## config.mk

```make
export PLATFORM = ihp-sg13g2
export DESIGN_NAME = nms_window_508
export DESIGN_NICKNAME = d
export VERILOG_FILES = /design/src/rtl/nms_window_508.sv
export SDC_FILE = /design/constraint.sdc
export NUM_CORES = 1
export LEC_CHECK = 0
export BUFFER_PORTS_ARGS = -buffer_cell sg13g2_buf_2
export CAP_MARGIN = 10
export CORE_MARGIN = 18
export CORE_UTILIZATION = 59
export DETAILED_ROUTE_END_ITERATION = 6
export GPL_TIMING_DRIVEN = 0
export PLACE_DENSITY = 0.92
export SLEW_MARGIN = 15
export SYNTH_ARGS = -nofsm -noshare
export SYNTH_HDL_FRONTEND = slang
export SYNTH_SLANG_ARGS = --single-unit
```

## constraint.sdc

```tcl
create_clock -name clk -period 2.6 [get_ports clk]
set_clock_uncertainty 0.05 [all_clocks]
set_input_delay 0.78 -clock clk [delete_from_list [all_inputs] [get_ports clk]]
set_output_delay 0.78 -clock clk [all_outputs]
set_load 0.05 [all_outputs]
```

## src/rtl/nms_window_508.sv

```systemverilog
// Non-maximum suppression over a 3x3 magnitude window fed column-by-column from a line buffer.
// Optional low threshold on kept pixels is enabled by defining NMS_THRESH_EN.
module nms_window_508 #(
    parameter int          WIDTH  = 514,
    parameter int          HEIGHT = 480,
    parameter logic [19:0] THRESH = 20'd0
) (
    input  logic        clk,
    input  logic        rst,
    input  logic        ld,
    input  logic        sof,
    input  logic [19:0] row_top,
    input  logic [19:0] row_mid,
    input  logic [19:0] row_bot,
    input  logic [1:0]  ang,
    output logic [19:0] edge_data,
    output logic        edge_valid,
    output logic        line_end,
    output logic        frame_end
);

    localparam int CW = (WIDTH  > 2) ? $clog2(WIDTH)  : 2;
    localparam int RW = (HEIGHT > 2) ? $clog2(HEIGHT) : 2;
    localparam logic [CW-1:0] COL_LAST = CW'(WIDTH - 1);
    localparam logic [RW-1:0] ROW_LAST = RW'(HEIGHT - 1);

    // p1 = column c-1 (becomes the centre on the next load), p2 = column c-2
    logic [19:0]   top_p1_q, top_p2_q, mid_p1_q, mid_p2_q, bot_p1_q, bot_p2_q;
    logic [1:0]    ang_p1_q;
    logic [CW-1:0] col_q, col_d, col_cur;
    logic [RW-1:0] row_q, row_d, row_cur;
    logic [19:0]   edge_data_q, edge_data_d;
    logic          edge_valid_q, line_end_q, line_end_d, frame_end_q, frame_end_d;

    logic [19:0]   nb_a, nb_b, nms_val;
    logic          border;

    always_comb begin
        col_cur = sof ? '0 : col_q;
        row_cur = sof ? '0 : row_q;
        col_d   = col_q;
        row_d   = row_q;
        if (ld) begin
            if (col_cur == COL_LAST) begin
                col_d = '0;
                row_d = (row_cur == ROW_LAST) ? '0 : row_cur + 1'b1;
            end else begin
                col_d = col_cur + 1'b1;
                row_d = row_cur;
            end
        end
    end

    // Window after this load: left = p2, centre = p1, right = incoming taps
    always_comb begin
        nb_a = mid_p2_q;
        nb_b = row_mid;
        case (ang_p1_q)
            2'd0: begin nb_a = mid_p2_q; nb_b = row_mid;  end
            2'd1: begin nb_a = row_top;  nb_b = bot_p2_q; end
            2'd2: begin nb_a = top_p1_q; nb_b = bot_p1_q; end
            default: begin nb_a = top_p2_q; nb_b = row_bot; end
        endcase

        border  = (col_cur < CW'(2)) || (row_cur < RW'(2));
        nms_val = ((mid_p1_q >= nb_a) && (mid_p1_q >= nb_b) && !border) ? mid_p1_q : 20'd0;
`ifdef NMS_THRESH_EN
        if (nms_val < THRESH) nms_val = 20'd0;
`endif

        edge_data_d = ld ? nms_val : edge_data_q;
        line_end_d  = ld && (col_cur == COL_LAST);
        frame_end_d = line_end_d && (row_cur == ROW_LAST);
    end

    always_ff @(posedge clk or negedge rst) begin
        if (!rst) begin
            top_p1_q     <= '0;
            top_p2_q     <= '0;
            mid_p1_q     <= '0;
            mid_p2_q     <= '0;
            bot_p1_q     <= '0;
            bot_p2_q     <= '0;
            ang_p1_q     <= '0;
            col_q        <= '0;
            row_q        <= '0;
            edge_data_q  <= '0;
            edge_valid_q <= 1'b0;
            line_end_q   <= 1'b0;
            frame_end_q  <= 1'b0;
        end else begin
            if (ld) begin
                top_p2_q <= top_p1_q;
                mid_p2_q <= mid_p1_q;
                bot_p2_q <= bot_p1_q;
                top_p1_q <= row_top;
                mid_p1_q <= row_mid;
                bot_p1_q <= row_bot;
                ang_p1_q <= ang;
            end
            col_q        <= col_d;
            row_q        <= row_d;
            edge_data_q  <= edge_data_d;
            edge_valid_q <= ld;
            line_end_q   <= line_end_d;
            frame_end_q  <= frame_end_d;
        end
    end

    assign edge_data  = edge_data_q;
    assign edge_valid = edge_valid_q;
    assign line_end   = line_end_q;
    assign frame_end  = frame_end_q;

endmodule

```

## ihp-sg13g2_excerpts/config.mk

```make
# Some lines of ihp-sg13g2/config.mk
# The design's config.mk overrides what is set with ?=.
export DONT_USE_CELLS += \
sg13g2_lgcp_1 \
sg13g2_sighold \
sg13g2_slgcp_1 \
sg13g2_dfrbp_2
export CORE_MARGIN ?= 17.5
export PLACE_DENSITY ?= 0.65
export MIN_ROUTING_LAYER    ?= Metal2
export MAX_ROUTING_LAYER    ?= Metal5
```

## ihp-sg13g2_excerpts/tech.lef

```lef
# Some lines of ihp-sg13g2/lef/sg13g2_tech.lef
LAYER Metal2
  TYPE ROUTING ;
  DIRECTION VERTICAL ;
  PITCH 0.48 ;
  WIDTH 0.20 ;
END Metal2
LAYER Metal3
  TYPE ROUTING ;
  DIRECTION HORIZONTAL ;
  PITCH 0.42 ;
  WIDTH 0.20 ;
END Metal3
LAYER Metal4
  TYPE ROUTING ;
  DIRECTION VERTICAL ;
  PITCH 0.48 ;
  WIDTH 0.20 ;
END Metal4
LAYER Metal5
  TYPE ROUTING ;
  DIRECTION HORIZONTAL ;
  PITCH 0.42 ;
  WIDTH 0.20 ;
END Metal5
# Some lines of ihp-sg13g2/lef/sg13g2_stdcell.lef
SITE CoreSite
  CLASS CORE ;
  SIZE 0.48 BY 3.78 ;
END CoreSite
```

## ihp-sg13g2_excerpts/setRC.tcl

```tcl
# Some lines of ihp-sg13g2/setRC.tcl
# Resistance in kohm and capacitance in pF, per um of wire. Final timing uses extracted values instead.
set_layer_rc -layer Metal2 -resistance 2.53519E-03 -capacitance 1.69121E-04
set_layer_rc -layer Metal3 -resistance 1.54329E-03 -capacitance 1.82832E-04
set_layer_rc -layer Metal4 -resistance 6.31424E-04 -capacitance 1.66454E-04
set_layer_rc -layer Metal5 -resistance 6.84051E-04 -capacitance 8.57431E-05
set_wire_rc -signal -resistance 2.07259E-03 -capacitance 1.73072E-04
set_wire_rc -clock -resistance 2.48603E-03 -capacitance 1.44812E-04
```

## ihp-sg13g2_excerpts/cells.lib

```liberty
/* Excerpt of the cell library that the flow read, with its values unchanged. Cells: for some kinds
   of gate, the type with the most total area after synthesis of the first run. It also covers part
   of the worst setup path after layout of the first run. Delay tables are given for some arcs of
   that path, cut to the rows and columns near its slews and loads. Where several tables fit an
   arc's edges, the slowest sets its delay; tables that set no delay on this path are left out.
   Everything else is left out. */
/* ihp-sg13g2/lib/sg13g2_stdcell_typ_1p20V_25C.lib */
library (sg13g2_stdcell_typ_1p20V_25C) {
  delay_model : table_lookup;
  capacitive_load_unit (1,pf);
  leakage_power_unit : "1pW";
  time_unit : "1ns";
  voltage_unit : "1V";
  nom_temperature : 25;
  nom_voltage : 1.2;
  operating_conditions (sg13g2_stdcell_typ_1p20V_25C) {
    process : 1;
    temperature : 25;
    voltage : 1.2;
  }
  lu_table_template (TIMING_DELAY_7x7ds1) {
    variable_1 : input_net_transition;
    variable_2 : total_output_net_capacitance;
  }
  cell (sg13g2_a22oi_1) {
    area : 10.8486;
    pin (Y) {
      direction : "output";
      function : "!((A1*A2)+(B1*B2))";
      max_capacitance : 0.3;
      timing () {
        related_pin : "A2";
        timing_sense : negative_unate;
        timing_type : combinational;
        when : "(A1 * B1)";
        cell_rise (TIMING_DELAY_7x7ds1) {
          index_1 ("0.0966, 0.174, 0.3294");
          index_2 ("0.001, 0.0234");
          values ( \
            "0.0914372, 0.225951", \
            "0.110246, 0.254308", \
            "0.135567, 0.304329" \
          );
        }
      }
    }
    pin (A1) {
      direction : "input";
      capacitance : 0.00310361;
    }
    pin (A2) {
      direction : "input";
      capacitance : 0.00309569;
    }
    pin (B1) {
      direction : "input";
      capacitance : 0.00303787;
    }
    pin (B2) {
      direction : "input";
      capacitance : 0.00301539;
    }
  }
  cell (sg13g2_buf_2) {
    area : 9.072;
    pin (X) {
      direction : "output";
      function : "A";
      max_capacitance : 0.6;
      timing () {
        related_pin : "A";
        timing_sense : positive_unate;
        timing_type : combinational;
        cell_rise (TIMING_DELAY_7x7ds1) {
          index_1 ("0.0186, 0.0966");
          index_2 ("0.001, 0.0468, 0.078, 0.1296");
          values ( \
            "0.0560683, 0.126202, 0.169967, 0.241918", \
            "0.0935084, 0.164723, 0.20844, 0.280341" \
          );
        }
      }
    }
    pin (A) {
      direction : "input";
      capacitance : 0.00261926;
    }
  }
  cell (sg13g2_dfrbpq_1) {
    area : 48.9888;
    cell_leakage_power : 510.516;
    pin (Q) {
      direction : "output";
      function : "IQ";
      max_capacitance : 0.3;
    }
    pin (CLK) {
      direction : "input";
      capacitance : 0.00276968;
    }
    pin (D) {
      direction : "input";
      capacitance : 0.00141962;
    }
    pin (RESET_B) {
      direction : "input";
      capacitance : 0.00508666;
    }
    ff (IQ,IQN) {
      clear : "RESET_B'";
      clocked_on : "CLK";
      next_state : "D";
    }
  }
  cell (sg13g2_mux2_1) {
    area : 18.144;
    cell_leakage_power : 246.339;
    pin (X) {
      direction : "output";
      function : "(!S*A0)+(S*A1)";
      max_capacitance : 0.3;
    }
    pin (A0) {
      direction : "input";
      capacitance : 0.00278055;
    }
    pin (A1) {
      direction : "input";
      capacitance : 0.00288461;
    }
    pin (S) {
      direction : "input";
      capacitance : 0.00505031;
    }
  }
  cell (sg13g2_mux4_1) {
    area : 38.1024;
    pin (X) {
      direction : "output";
      function : "(A0*(!S0*!S1))+(A1*(S0*!S1))+(A2*(!S0*S1))+(A3*(S0*S1))";
      max_capacitance : 0.3;
      timing () {
        related_pin : "S0";
        timing_sense : negative_unate;
        timing_type : combinational;
        when : "(A2 * !A3 * S1)";
        cell_fall (TIMING_DELAY_7x7ds1) {
          index_1 ("0.0966, 0.174, 0.3294");
          index_2 ("0.0234, 0.039");
          values ( \
            "0.315231, 0.355565", \
            "0.3404, 0.380296", \
            "0.377372, 0.417106" \
          );
        }
      }
    }
    pin (A0) {
      direction : "input";
      capacitance : 0.0027824;
    }
    pin (A1) {
      direction : "input";
      capacitance : 0.00275974;
    }
    pin (A2) {
      direction : "input";
      capacitance : 0.00278105;
    }
    pin (A3) {
      direction : "input";
      capacitance : 0.00284281;
    }
    pin (S0) {
      direction : "input";
      capacitance : 0.00824878;
    }
    pin (S1) {
      direction : "input";
      capacitance : 0.00501805;
    }
  }
  cell (sg13g2_nand2_1) {
    area : 7.2576;
    cell_leakage_power : 81.2456;
    pin (Y) {
      direction : "output";
      function : "!(A*B)";
      max_capacitance : 0.3;
    }
    pin (A) {
      direction : "input";
      capacitance : 0.00288593;
    }
    pin (B) {
      direction : "input";
      capacitance : 0.00297812;
    }
  }
  cell (sg13g2_nand4_1) {
    area : 10.8864;
    pin (Y) {
      direction : "output";
      function : "!(A*B*C*D)";
      max_capacitance : 0.3;
      timing () {
        related_pin : "D";
        timing_sense : negative_unate;
        timing_type : combinational;
        cell_fall (TIMING_DELAY_7x7ds1) {
          index_1 ("0.0186, 0.0966, 0.174");
          index_2 ("0.001, 0.0234");
          values ( \
            "0.0829563, 0.26089", \
            "0.108794, 0.289985", \
            "0.1265, 0.313436" \
          );
        }
      }
    }
    pin (A) {
      direction : "input";
      capacitance : 0.00287103;
    }
    pin (B) {
      direction : "input";
      capacitance : 0.00301034;
    }
    pin (C) {
      direction : "input";
      capacitance : 0.00302907;
    }
    pin (D) {
      direction : "input";
      capacitance : 0.00299934;
    }
  }
  cell (sg13g2_nor2_1) {
    area : 7.2576;
    pin (Y) {
      direction : "output";
      function : "!(A+B)";
      max_capacitance : 0.3;
      timing () {
        related_pin : "B";
        timing_sense : negative_unate;
        timing_type : combinational;
        cell_rise (TIMING_DELAY_7x7ds1) {
          index_1 ("0.0966, 0.174");
          index_2 ("0.001, 0.0234");
          values ( \
            "0.0583183, 0.203188", \
            "0.0706742, 0.236449" \
          );
        }
      }
    }
    pin (A) {
      direction : "input";
      capacitance : 0.00304068;
    }
    pin (B) {
      direction : "input";
      capacitance : 0.00291906;
    }
  }
  cell (sg13g2_o21ai_1) {
    area : 9.072;
    cell_leakage_power : 126.64;
    pin (Y) {
      direction : "output";
      function : "!((A1+A2)*B1)";
      max_capacitance : 0.3;
      timing () {
        related_pin : "A2";
        timing_sense : negative_unate;
        timing_type : combinational;
        cell_fall (TIMING_DELAY_7x7ds1) {
          index_1 ("0.0186, 0.0966, 0.174, 0.3294");
          index_2 ("0.001, 0.0234, 0.039");
          values ( \
            "0.0393224, 0.133673, 0.19786", \
            "0.0625656, 0.168741, 0.233757", \
            "0.0752713, 0.197652, 0.26575", \
            "0.0903018, 0.244209, 0.320506" \
          );
        }
      }
    }
    pin (A1) {
      direction : "input";
      capacitance : 0.00337155;
    }
    pin (A2) {
      direction : "input";
      capacitance : 0.0033406;
    }
    pin (B1) {
      direction : "input";
      capacitance : 0.00320963;
    }
  }
}
```

After elaboration in Yosys (flattened, before gate mapping). Index checks and enable logic that the tools add are counted.

Flip-flop bits (word level): 164. Input port bits: 66. Logic and storage cells: 38.

Add/subtract/negate cells: 2. Order comparisons: 4. Equality and inequality tests: 4. Mux-type cells: 8. Reduce and logical (&&, ||, !) cells: 7.

Operators with widths (count): case mux 20 bit (3 select lines) (2); >= comparator 20 bit (2); two-way mux 9 bit (3); two-way mux 10 bit (2); two-way mux 20 bit (1); adder 10 x 1 -> 10 bit, second input constant (1); == test 10 bit, second input constant (1); less-than comparator 10 x 2 -> 1 bit, second input constant (1); adder 9 x 1 -> 9 bit, second input constant (1); == test 9 bit, second input constant (1); less-than comparator 9 x 2 -> 1 bit, second input constant (1); logical AND 1 bit (4); == test 2 x 1 -> 1 bit, second input constant (1); == test 2 bit, second input constant (1); zero test 2 bit (1); zero test 1 bit (1); logical OR 1 bit (1).

Longest topological paths before layout. Gate-level depths: netlist of the first run.

Depth after elaboration: 6. Mapped depth: 12. Mapped depth without buffers: 8.

Least setup slack after synthesis of the first run. Ideal clock, no wire load.

Kind: input to register. From: in row_top[18]. To: reg edge_data_q[18] (netlist: edge_data[18]). Setup time: 0.127 ns. Arrival: 1.878 ns. Required time: 2.423 ns. Path slack: 0.545 ns. Stages: 9. Buffers on the path: 1. Path through: mux4_1 -> xnor2_1 -> nand4_1 -> o21ai_1 -> nand4_1 -> nor4_2 -> a22oi_1 -> buf_4 -> o21ai_1.

Word-level cells in the longest chain between the ends: 5.

RTL lines: from (decl) (RTL line 12) `input logic [19:0] row_top,`; case mux 20 bit (3 select lines) (RTL line 58) `case (ang_p1_q)`; >= comparator 20 bit (RTL line 66) `nms_val = ((mid_p1_q >= nb_a) && (mid_p1_q >= nb_b) && !border) ? mid_p1_q : 20'd0;`; logical AND 1 bit (2 in a row) (RTL line 66); two-way mux 20 bit (RTL line 66); to (signal assigned) (RTL line 103) `edge_data_q <= edge_data_d;`; to (decl) (RTL line 32) `logic [19:0] edge_data_q, edge_data_d;`.

No other way between the ends. A chain may end at the register's enable or synchronous reset.

Worst setup path in the final report of the first run.
From: reg ang_p1_q[1]. To: reg edge_data_q[7] (netlist: edge_data[7]).

Word-level cells in the longest chain between the ends: 6. Elaborated cells on any way between the ends: 10. Those cells by class: order compare (2); eq/ne (2); mux (3); reduce/logical (3).

RTL lines: from (decl) (RTL line 29) `logic [1:0] ang_p1_q;`; from (signal assigned) (RTL line 99) `ang_p1_q <= ang;`; == test 2 bit, or another cell as far along (RTL line 58); case mux 20 bit (3 select lines) (RTL line 58); >= comparator 20 bit (RTL line 66); logical AND 1 bit (*) (2 in a row) (RTL line 66); two-way mux 20 bit (*) (RTL line 66).

Every way passes the cells marked *; elsewhere a longest branch is shown, timed or not.

Cells and area after synthesis of the first run, for the excerpt's cell types.
Cells by type: dfrbpq_1 (count 164, area 8034.2 µm²); mux2_1 (count 108, area 1959.6 µm²); mux4_1 (count 41, area 1562.2 µm²); nand2_1 (count 94, area 682.2 µm²); o21ai_1 (count 70, area 635.0 µm²); nor2_1 (count 28, area 203.2 µm²); nand4_1 (count 13, area 141.5 µm²); a22oi_1 (count 8, area 86.8 µm²); buf_2 (count 6, area 54.4 µm²); types not in the excerpt (23) (count 203, area 2077.5 µm²); total (count 735, area 15436.6 µm²).

Worst setup path after layout of the first run, arc by arc. Loads are pin plus wire capacitance. Wire resistance can move a delay away from a plain table lookup.

Kind: register to register. Clock arrival at the launching flip-flop: 0.3663 ns.

Arc by arc: dfrbpq_1 (timing arc CLK -> Q, edges rise -> rise, input wire delay 0.0000 ns, slew at the input 0.0240 ns, fanout 1, load 0.0099 pF, arc delay 0.1849 ns, output arrival 0.5512 ns); buf_8 (timing arc A -> X, edges rise -> rise, input wire delay 0.0001 ns, slew at the input 0.0498 ns, fanout 6, load 0.0876 pF, arc delay 0.1046 ns, output arrival 0.6560 ns); buf_16 (timing arc A -> X, edges rise -> rise, input wire delay 0.0012 ns, slew at the input 0.0558 ns, fanout 3, load 0.0378 pF, arc delay 0.0811 ns, output arrival 0.7382 ns); buf_4 (timing arc A -> X, edges rise -> rise, input wire delay 0.0000 ns, slew at the input 0.0247 ns, fanout 8, load 0.1229 pF, arc delay 0.1688 ns, output arrival 0.9070 ns); buf_16 (timing arc A -> X, edges rise -> rise, input wire delay 0.0021 ns, slew at the input 0.1333 ns, fanout 3, load 0.0470 pF, arc delay 0.1144 ns, output arrival 1.0236 ns); buf_4 (timing arc A -> X, edges rise -> rise, input wire delay 0.0006 ns, slew at the input 0.0304 ns, fanout 8, load 0.1246 pF, arc delay 0.1732 ns, output arrival 1.1974 ns); mux4_1 (timing arc S0 -> X, edges rise -> fall, input wire delay 0.0041 ns, slew at the input 0.1352 ns, fanout 3, load 0.0257 pF, arc delay 0.3332 ns, output arrival 1.5346 ns); a22oi_1 (timing arc A2 -> Y, edges fall -> rise, input wire delay 0.0009 ns, slew at the input 0.1050 ns, fanout 1, load 0.0157 pF, arc delay 0.1821 ns, output arrival 1.7177 ns); nand4_1 (timing arc D -> Y, edges rise -> fall, input wire delay 0.0004 ns, slew at the input 0.1671 ns, fanout 1, load 0.0073 pF, arc delay 0.1775 ns, output arrival 1.8956 ns); nor2_1 (timing arc B -> Y, edges fall -> rise, input wire delay 0.0001 ns, slew at the input 0.1192 ns, fanout 1, load 0.0146 pF, arc delay 0.1532 ns, output arrival 2.0489 ns); o21ai_1 (timing arc A2 -> Y, edges rise -> fall, input wire delay 0.0003 ns, slew at the input 0.1459 ns, fanout 1, load 0.0090 pF, arc delay 0.1120 ns, output arrival 2.1612 ns); nand4_1 (timing arc B -> Y, edges fall -> rise, input wire delay 0.0001 ns, slew at the input 0.0864 ns, fanout 2, load 0.0101 pF, arc delay 0.0872 ns, output arrival 2.2486 ns); buf_2 (timing arc A -> X, edges rise -> rise, input wire delay 0.0001 ns, slew at the input 0.0686 ns, fanout 3, load 0.0254 pF, arc delay 0.1176 ns, output arrival 2.3663 ns); buf_2 (timing arc A -> X, edges rise -> rise, input wire delay 0.0005 ns, slew at the input 0.0624 ns, fanout 8, load 0.0507 pF, arc delay 0.1528 ns, output arrival 2.5196 ns); nand2_1 (timing arc B -> Y, edges rise -> fall, input wire delay 0.0009 ns, slew at the input 0.1100 ns, fanout 1, load 0.0138 pF, arc delay 0.1239 ns, output arrival 2.6443 ns); o21ai_1 (timing arc A2 -> Y, edges fall -> rise, input wire delay 0.0003 ns, slew at the input 0.0966 ns, fanout 1, load 0.0049 pF, arc delay 0.1164 ns, output arrival 2.7610 ns).

Arrival: 2.7610 ns. Required time: 2.7849 ns. Path slack: 0.0239 ns.

==> results of run 1 <==
## layer usage
metal / vias up / GRT usage (%) / wire length, um / part of all wire, %
Metal2: 3554 / 33.0 / 17400 / 43
Metal5: - / 0.0805 / 279 / 0.69
Metal1: 3222 / - / - / -
Metal4: 39 / 3.64 / 5960 / 15
Metal3: 753 / 19.7 / 16700 / 41
## power breakdown
group / internal, mW / switching, mW
sequential: 3.67 / 0.121
clock: 1.83 / 0.886
combinational: 0.483 / 0.545
## timing repair
item | in CTS | in global routing
setup buffers | 0 | 1
gates resized for setup | 12 | 5
pin swaps | 0 | 2
setup endpoints to repair | 20 | 17
endpoints found under the hold margin | 0 | 0
## placed cells by master (no fill, tap or decap), types with 11 or more instances in the layout
cell and count:
buf_1 91, xnor2_1 11, nand2_1 94, o21ai_1 70, nor2_1 28, mux4_1 41, nor3_1 15, buf_2 99
mux2_1 108, dfrbpq_1 164, buf_8 35, and2_1 13, buf_16 20, a21oi_1 27, buf_4 13, inv_1 34
nand4_1 13, nand2b_1 11
## final timing paths
check                               from            end  slack (ns)  depth (start not counted)
min reg2reg                edge_data[14]  edge_data[14]        0.24                          2
min                        edge_data[14]  edge_data[14]        0.24                          2
max reg2reg                  ang_p1_q[1]   edge_data[7]        0.02                         15
max in group asynchronous            rst   edge_data[7]        0.89                          5
max                          ang_p1_q[1]   edge_data[7]        0.02                         15
min in group asynchronous            rst    bot_p2_q[2]        0.94                          3
## final cells by class
cell class                 count  area [um2]
multi-input combinational    486        6600
clock inverter                 4        21.8
inverter                      30         163
timing repair buffer         154        1340
buffer                        55         639
clock buffer                  49        1500
sequential                   164        8030
fill                         915        7300
## flip-flops by register name, summed over array words and instances, names as in the netlist
register / flops
frame_end: 1
mid_p2_q: 20
edge_valid: 1
top_p2_q: 20
bot_p2_q: 20
top_p1_q: 20
row_q: 9
mid_p1_q: 20
col_q: 10
ang_p1_q: 2
edge_data: 20
bot_p1_q: 20
line_end: 1
## per-stage QoR
stage | cells | utilization (%)
floorplan | 735 | -
global placement | 823 | 63.4
detailed placement | 888 | 65.2
CTS | 941 | 71.4
global route | 942 | 71.5
finish | 942 | 71.5
## cell families after synthesis
logic type      Yosys count  share of synthesized area, %
buf+inv                  85                          5.20
compound gates          117                          7.32
flops                   164                          52.0
xor+xnor                 11                          1.03
simple gates            209                          11.6
mux                     149                          22.8
## worst max-delay path, stage by stage, from the launching register on
cell      delay (ns)
dfrbpq_1        0.18
buf_8           0.10
buf_16          0.08
buf_4           0.17
buf_16          0.11
buf_4           0.17
mux4_1          0.33
a22oi_1         0.18
nand4_1         0.18
nor2_1          0.15
o21ai_1         0.11
nand4_1         0.09
buf_2           0.12
buf_2           0.15
nand2_1         0.12
o21ai_1         0.12
==> results.json, run 1 <==
{
  "timing.final.ws_setup_ns": 0.0239,
  "syn_inst": 735,
  "setup_violations": 0,
  "h-tree-depth": 5,
  "overflow": 0,
  "worstPathArrival_ns": 2.76,
  "synthTopCellsByArea": "dfrbpq_1 (52%), mux2_1 (13%), mux4_1 (10%)",
  "gp_congestion": 0.477,
  "place_area_um2": 16700,
  "dieWidth_um": 198,
  "drt_iter0_drc": 891,
  "maxCapViolCount": 0,
  "initial_core_util_pct": 60.3,
  "synth-main-ff-cell": "dfrbpq_1",
  "yosysSeqAreaShare_pct": 52.0,
  "max-clock-path-buffers": 3,
  "ys_seq_elements": 164,
  "dr.pass1.iters": 5,
  "numCtsBuffers": 49,
  "wire_per_inst_um": 42.8,
  "power.total_mw": 7.54,
  "cp-start-kind": "flop",
  "hold_path_class": "reg -> reg",
  "yosys.area.top_type": "dfrbpq_1",
  "cts_tree": "done",
  "area_growth_pct": 18.5,
  "finalCritPeriodShare_pct": 99.1,
  "status": "complete, but fails checks",
  "final_area_um2": 18300,
  "antenna_found_initial": 0,
  "final.setup.tns_ns": 0,
  "routed_wl_um": 40300,
  "syn_area_um2": 15400,
  "core_area_um2": 25600,
  "crit_fanout": 8,
  "endpoint_kind": "flop",
  "grt_first_pass_wirelength_um": 58900,
  "drive_gt1_share_pct": 18.2,
  "cts_root_buf": "buf_8",
  "syn_nets": 801,
  "ys_types": 32,
  "tightest_slew_ns": 0.382,
  "drv_fanout": 1,
  "maxSlewHeadroom_pct": 84.8,
  "layout.nets": 1006,
  "hold_buffers": 0,
  "failed_checks": "max-fanout violations",
  "tapCellCount": 0,
  "dpl.hpwl_um": 25200,
  "vias_per_cell": 8.03,
  "ios": 89,
  "die_y_um": 198,
  "clk_latency_ns": 0.38,
  "n_antenna_cell": 0,
  "grt_max_degree": 17,
  "clock_sinks": 164,
  "syn_area_per_cell_um2": 21.0,
  "synth_most_common_cell": "dfrbpq_1",
  "io_buffers": 88,
  "crit_required_ns": 2.78,
  "drv_slew": 0,
  "drc": 0,
  "grt_use_total_pct": 13.6,
  "finalHoldViolCount": 0,
  "ys_warn_count": 1,
  "ant_nets": 0,
  "worstSetupPathType": "reg -> reg",
  "max_freq_ghz": 0.388,
  "clk_pin_slew_ns": 0.03,
  "powerDensity_nw_per_um2": 412,
  "rows": 42,
  "p_leak_nw": 638,
  "dieArea_um2": 39100,
  "netlist.area_leader.share_pct": 52.0,
  "grt_pass1_vias": 7427,
  "holdWs_ns": 0.238,
  "yosys-top-cells-count": "dfrbpq_1 (164), mux2_1 (108), nand2_1 (94)",
  "min_period_ns": 2.58,
  "pre_cts_ws_ns": -0.427,
  "vias": 7568,
  "peakVddDrop_uv": 8840
}
Note: power is estimated with default switching activity, not from simulation.
==> run 2, diff against run 1 <==
- ABC_AREA: unset -> 1
- CORE_UTILIZATION: 59 -> 61
- PLACE_DENSITY: 0.92 -> 0.94
- clock period: 2.6 -> 3.3 ns (I/O delays scaled with it)
==> results.json, run 2 <==
{
  "drc": 0,
  "internal_power_mw": 4.57,
  "ys_types": 32,
  "max-clock-path-buffers": 3,
  "finalHoldViolCount": 0,
  "critPathTopFamily": "buffers and inverters",
  "wl_metal3_um": 16500,
  "h-tree-depth": 5,
  "metal2_length_um": 17700,
  "finalCritPeriodShare_pct": 94.5,
  "slowest_delay_ns": 0.25,
  "drv_fanout": 1,
  "max_freq_ghz": 0.321,
  "peakVddDrop_uv": 7750,
  "synth-xor-area-share_pct": 0.834,
  "tightest_slew_ns": 0.327,
  "synth_most_common_cell": "nand2_1",
  "area_growth_pct": 18.4,
  "path_buf_inv": 12,
  "drt_iter0_drc": 794,
  "dieWidth_um": 196,
  "synthTopCellsByArea": "dfrbpq_1 (51%), nand2_1 (9.8%), mux2_1 (5.9%)",
  "layout_commonest_cell": "nand2_1",
  "crit_chain": "buf_16, buf_1, nor2_2, buf_8, buf_2, buf_16, buf_2, buf_8, buf_2, buf_8, buf_2, a221oi_1, a22oi_1, nor3_1, a21oi_1, nand2_1, nand2_2, a21oi_2, buf_8, buf_1, nand3_1, nand2_1",
  "maxCapViolCount": 0,
  "core_area_um2": 25400,
  "wl_metal4_um": 4400,
  "ios": 89,
  "die_y_um": 196,
  "synth_comb_area_leader": "simple AND/OR/NAND/NOR gates",
  "syn_area_per_cell_um2": 16.1,
  "powerDensity_nw_per_um2": 308,
  "ys_warn_count": 1,
  "status": "complete, but fails checks",
  "synthMuxAreaShare_pct": 5.91,
  "holdPathStages": 2,
  "min_period_ns": 3.12,
  "setup_violations": 0,
  "cp_slowest_cell": "dfrbpq_1",
  "dr.pass1.iters": 5,
  "initial_core_util_pct": 61.7,
  "dieArea_um2": 38500,
  "vias": 8337,
  "routed_wl_um": 38700,
  "holdWs_ns": 0.241,
  "maxSlewHeadroom_pct": 87.0,
  "worstPathArrival_ns": 3.32,
  "yosys.area.top_type": "dfrbpq_1",
  "clk_pin_slew_ns": 0.03,
  "mostFrequentLayoutCells": "nand2_1 (211), dfrbpq_1 (164), buf_1 (99)",
  "p_sw_share_pct": 20.1,
  "clock_sinks": 164,
  "grt_first_pass_wirelength_um": 59100,
  "ys_seq_elements": 164,
  "hp-start": "edge_data[5]",
  "syn_area_um2": 15700,
  "grt_use_total_pct": 13.4,
  "rows": 42,
  "failed_checks": "max-fanout violations",
  "post-cts-setup-buffer-count": 0,
  "drive_gt1_share_pct": 15.9,
  "hold_path_end": "edge_data[5]",
  "overflow": 0,
  "netlist.area_leader.share_pct": 51.3,
  "cts_root_buf": "buf_8",
  "hold_path_class": "reg -> reg",
  "power.total_mw": 5.71,
  "tapCellCount": 0,
  "p_clk_share_pct": 37.1,
  "vias_per_cell": 7.04,
  "pre_cts_ws_ns": -0.0726,
  "pwr-share-seq_pct": 51.3,
  "grt_max_degree": 17,
  "antenna_found_initial": 0,
  "cts_tree": "done",
  "crit_required_ns": 3.50,
  "n_antenna_cell": 0,
  "grt_setup_unrepaired": "false",
  "gp_congestion": 0.496,
  "worstSetupPathType": "reg -> reg",
  "combPwrFrac_pct": 11.6,
  "r2r_start": "ang_p1_q[0]",
  "crit_fanout": 8,
  "layout.nets": 1249,
  "power.switching_mw": 1.15,
  "cp-start-kind": "flop",
  "synth-simple-area-share_pct": 20.9,
  "io_buffers": 87,
  "clk_latency_ns": 0.38,
  "syn_nets": 1036,
  "yosys-top-cells-count": "nand2_1 (211), dfrbpq_1 (164), inv_1 (92)",
  "syn_inst": 970,
  "rrSetupSlack_ns": 0.18,
  "yosysSeqAreaShare_pct": 51.3,
  "numCtsBuffers": 49,
  "synth-main-ff-cell": "dfrbpq_1",
  "r2r_cells": 22,
  "endpoint_kind": "flop",
  "wire_per_inst_um": 32.7,
  "timing.final.ws_setup_ns": 0.181,
  "drv_slew": 0,
  "dpl.hpwl_um": 27300,
  "p_leak_nw": 595,
  "final_core_utilization_pct": 73.1,
  "ant_nets": 0,
  "synth-compound-area-share_pct": 12.2,
  "regToRegEndpoint": "edge_data[11]",
  "grt_pass1_vias": 8242
}
## run 2: logic make-up (layout without fill, tap and decap cells)
kind of cell              Yosys count  after routing
xor gates and xnor gates            9              9
muxes                              51             51
buffers and inverters             152            367
DFF                               164            164
and+or+nand+nor                   406            406
AOI/OAI and AO/OA                 188            188
## run 2: tightest hold or removal path, stage by stage (launching register included)
cell and delay (ns):
dfrbpq_1 0.17, nand2_1 0.04, nand2_1 0.04
## run 2: final cells by class
| type | instances | area (um2) |
|---|---|---|
| Buffer | 54 | 838 |
| Inverter | 98 | 552 |
| Fill cell | 984 | 6830 |
| Sequential cell | 164 | 8030 |
| Multi-Input combinational cell | 654 | 6250 |
| Clock buffer | 49 | 1500 |
| Clock inverter | 4 | 21.8 |
| Timing Repair Buffer | 162 | 1350 |
## run 2: through the flow
step                      setup TNS, ns  instances  instance area (um2)
after global routing                  0       1185                18500
after detailed placement         -0.535       1132                17000
after CTS                             0       1185                18500
after floorplan                       0        970                15700
after global placement                0       1057                16500
final                                 0       1185                18500
## run 2: worst max-delay path by stage
stage	to	slack, ns	cells past startpoint	start
after floorplan	row_q[8]	1.01	12	sof
after global placement	bot_p2_q[0]	0.04	1	rst
after detailed placement	edge_data[11]	-0.07	23	ang_p1_q[0]
after CTS	edge_data[11]	0.0006	22	ang_p1_q[0]
after global routing	edge_data[11]	0.02	23	ang_p1_q[0]
final	edge_data[11]	0.18	22	ang_p1_q[0]
## run 2: repair_timing
| action | 4_1_cts | 5_1_grt |
|---|---|---|
| gates resized for setup | 2 | 8 |
| gates cloned | 0 | 0 |
| setup endpoints to repair | 17 | 16 |
| hold buffers | 0 | 0 |
## run 2: power groups by stage
stage	Clock [mW]	Combinational (mW)	Sequential, mW
finish	2.12	0.663	2.93
global route	2.20	0.711	2.94
CTS	2.11	0.642	2.93
detailed placement	0	0.611	2.94
global placement	0	0.552	2.95
floorplan	0	0.407	2.92
## run 2: layer usage
metal	share of wire, %	global-route usage [%]	vias up
Metal4	11	2.39	15
Metal5	0.41	0.162	-
Metal3	43	20.3	652
Metal2	46	32.5	3886
Metal1	-	-	3784
==> run 3, diff against run 2 <==
- PLACE_DENSITY: 0.94 -> 0.95
- TNS_END_PERCENT: unset -> 5
==> results.json, run 3 (synthesis gave the netlist of run 2 again) <==
{
  "cp-start-kind": "flop",
  "tapCellCount": 0,
  "layout_commonest_cell": "nand2_1",
  "dpl.hpwl_um": 27500,
  "post-cts-setup-buffer-count": 0,
  "p_leak_nw": 602,
  "vias_per_cell": 7.24,
  "finalCritPeriodShare_pct": 94.1,
  "stdcell_count": 1186,
  "tightest_slew_ns": 0.364,
  "cp_slowest_cell": "dfrbpq_1",
  "routed.top_layer": "Metal5",
  "h-tree-depth": 5,
  "n_antenna_cell": 0,
  "peakVddDrop_uv": 4540,
  "clk_pin_slew_ns": 0.03,
  "drt_iter0_drc": 876,
  "crit_fanout": 8,
  "min_period_ns": 3.11,
  "rows": 42,
  "wl_metal3_um": 16700,
  "grt_setup_unrepaired": "false",
  "holdWs_ns": 0.231,
  "ios": 89,
  "slowest_delay_ns": 0.22,
  "crit_chain": "buf_16, buf_2, nor2_2, buf_8, buf_2, buf_16, buf_2, buf_8, buf_2, buf_8, buf_2, a22oi_1, and2_1, a22oi_1, o21ai_1, nor3_2, nand2_2, a21oi_2, buf_8, buf_1, nand3_1, nand2_1",
  "grt_max_degree": 17,
  "dieArea_um2": 38500,
  "clock_sinks": 164,
  "setup_violations": 0,
  "timing.final.ws_setup_ns": 0.194,
  "grt_use_total_pct": 13.9,
  "dp.cells": 1133,
  "antenna_found_initial": 0,
  "critPathTopFamily": "buffers and inverters",
  "multi_input_area_um2": 6240,
  "drc": 0,
  "core_area_um2": 25400,
  "maxCapViolCount": 0,
  "cts_tree": "done",
  "mostFrequentLayoutCells": "nand2_1 (211), dfrbpq_1 (164), buf_1 (98), buf_2 (98), inv_1 (96)",
  "vias": 8590,
  "wire_per_inst_um": 33.9,
  "powerDensity_nw_per_um2": 309,
  "wl_metal4_um": 5330,
  "drive_gt1_share_pct": 15.9,
  "place_area_um2": 17000,
  "numCtsBuffers": 49,
  "final.setup.tns_ns": 0,
  "drv_slew": 0,
  "clk_latency_ns": 0.38,
  "finalHoldViolCount": 0,
  "worstSetupPathType": "reg -> reg",
  "hold_path_class": "reg -> reg",
  "grt_pass1_vias": 8360,
  "overflow": 0,
  "worstPathArrival_ns": 3.30,
  "dr.pass1.iters": 7,
  "area_growth_pct": 18.4,
  "fill_cells": 967,
  "path_common_cell": "buf_2",
  "grt_first_pass_wirelength_um": 61200,
  "maxSlewHeadroom_pct": 85.5,
  "final_core_utilization_pct": 73.1,
  "path_buf_inv": 12,
  "max-clock-path-buffers": 3,
  "cts_root_buf": "buf_8",
  "ant_nets": 0,
  "drv_fanout": 1,
  "register_area_um2": 8030,
  "gp_congestion": 0.495,
  "metal2_length_um": 17900,
  "failed_checks": "max-fanout violations",
  "endpoint_kind": "flop",
  "die_y_um": 196,
  "io_buffers": 87,
  "pre_cts_ws_ns": -0.168,
  "power.total_mw": 5.73,
  "max_freq_ghz": 0.322,
  "dieWidth_um": 196,
  "status": "complete, but fails checks",
  "initial_core_util_pct": 61.7,
  "layout.nets": 1250,
  "crit_required_ns": 3.50,
  "final_area_um2": 18600,
  "routed_wl_um": 40200
}
==> run 3: report_power, final <==
part | internal, mW | total, mW | switching [mW]
registers | 2.86 | 2.93 | 0.0739
clock network | 1.44 | 2.13 | 0.687
logic | 0.266 | 0.670 | 0.404
==> run 3: worst paths after layout <==
kind	from	to	slack [ns]	cells after the start
worst max-delay path	ang_p1_q[0]	edge_data[11]	0.19	22
max in group asynchronous	rst	mid_p1_q[13]	1.48	5
worst min-delay path	bot_p1_q[6]	bot_p2_q[6]	0.23	2
worst min register to register	bot_p1_q[6]	bot_p2_q[6]	0.23	2
min in group asynchronous	rst	mid_p1_q[14]	1.10	3
worst max register to register	ang_p1_q[0]	edge_data[11]	0.19	22
==> run 3: repair_timing <==
action	4_1_cts	5_1_grt
setup endpoints to repair	18	16
endpoints found under the hold margin	0	0
cloned	0	0
hold buffers	0	0
pin swaps	0	2
gates resized for setup	3	8
==> run 3: worst min-delay path, stage by stage (launching register included) <==
cell and delay [ns]:
dfrbpq_1 0.17, nand2_1 0.03, o21ai_1 0.04
==> run 3: layer usage <==
layer / vias to the layer above / track usage, %
Metal3: 773 / 20.5
Metal1: 3788 / -
Metal4: 33 / 2.48
Metal5: - / 0
Metal2: 3996 / 34.7
==> run 3: layout make-up <==
cell class | instances | share of cell area, %
clock inverter | 4 | 0.117
sequential | 164 | 43.3
inverter | 98 | 2.97
timing repair buffer | 163 | 7.34
multi-input combinational | 654 | 33.6
buffer | 54 | 4.52
clock buffer | 49 | 8.11
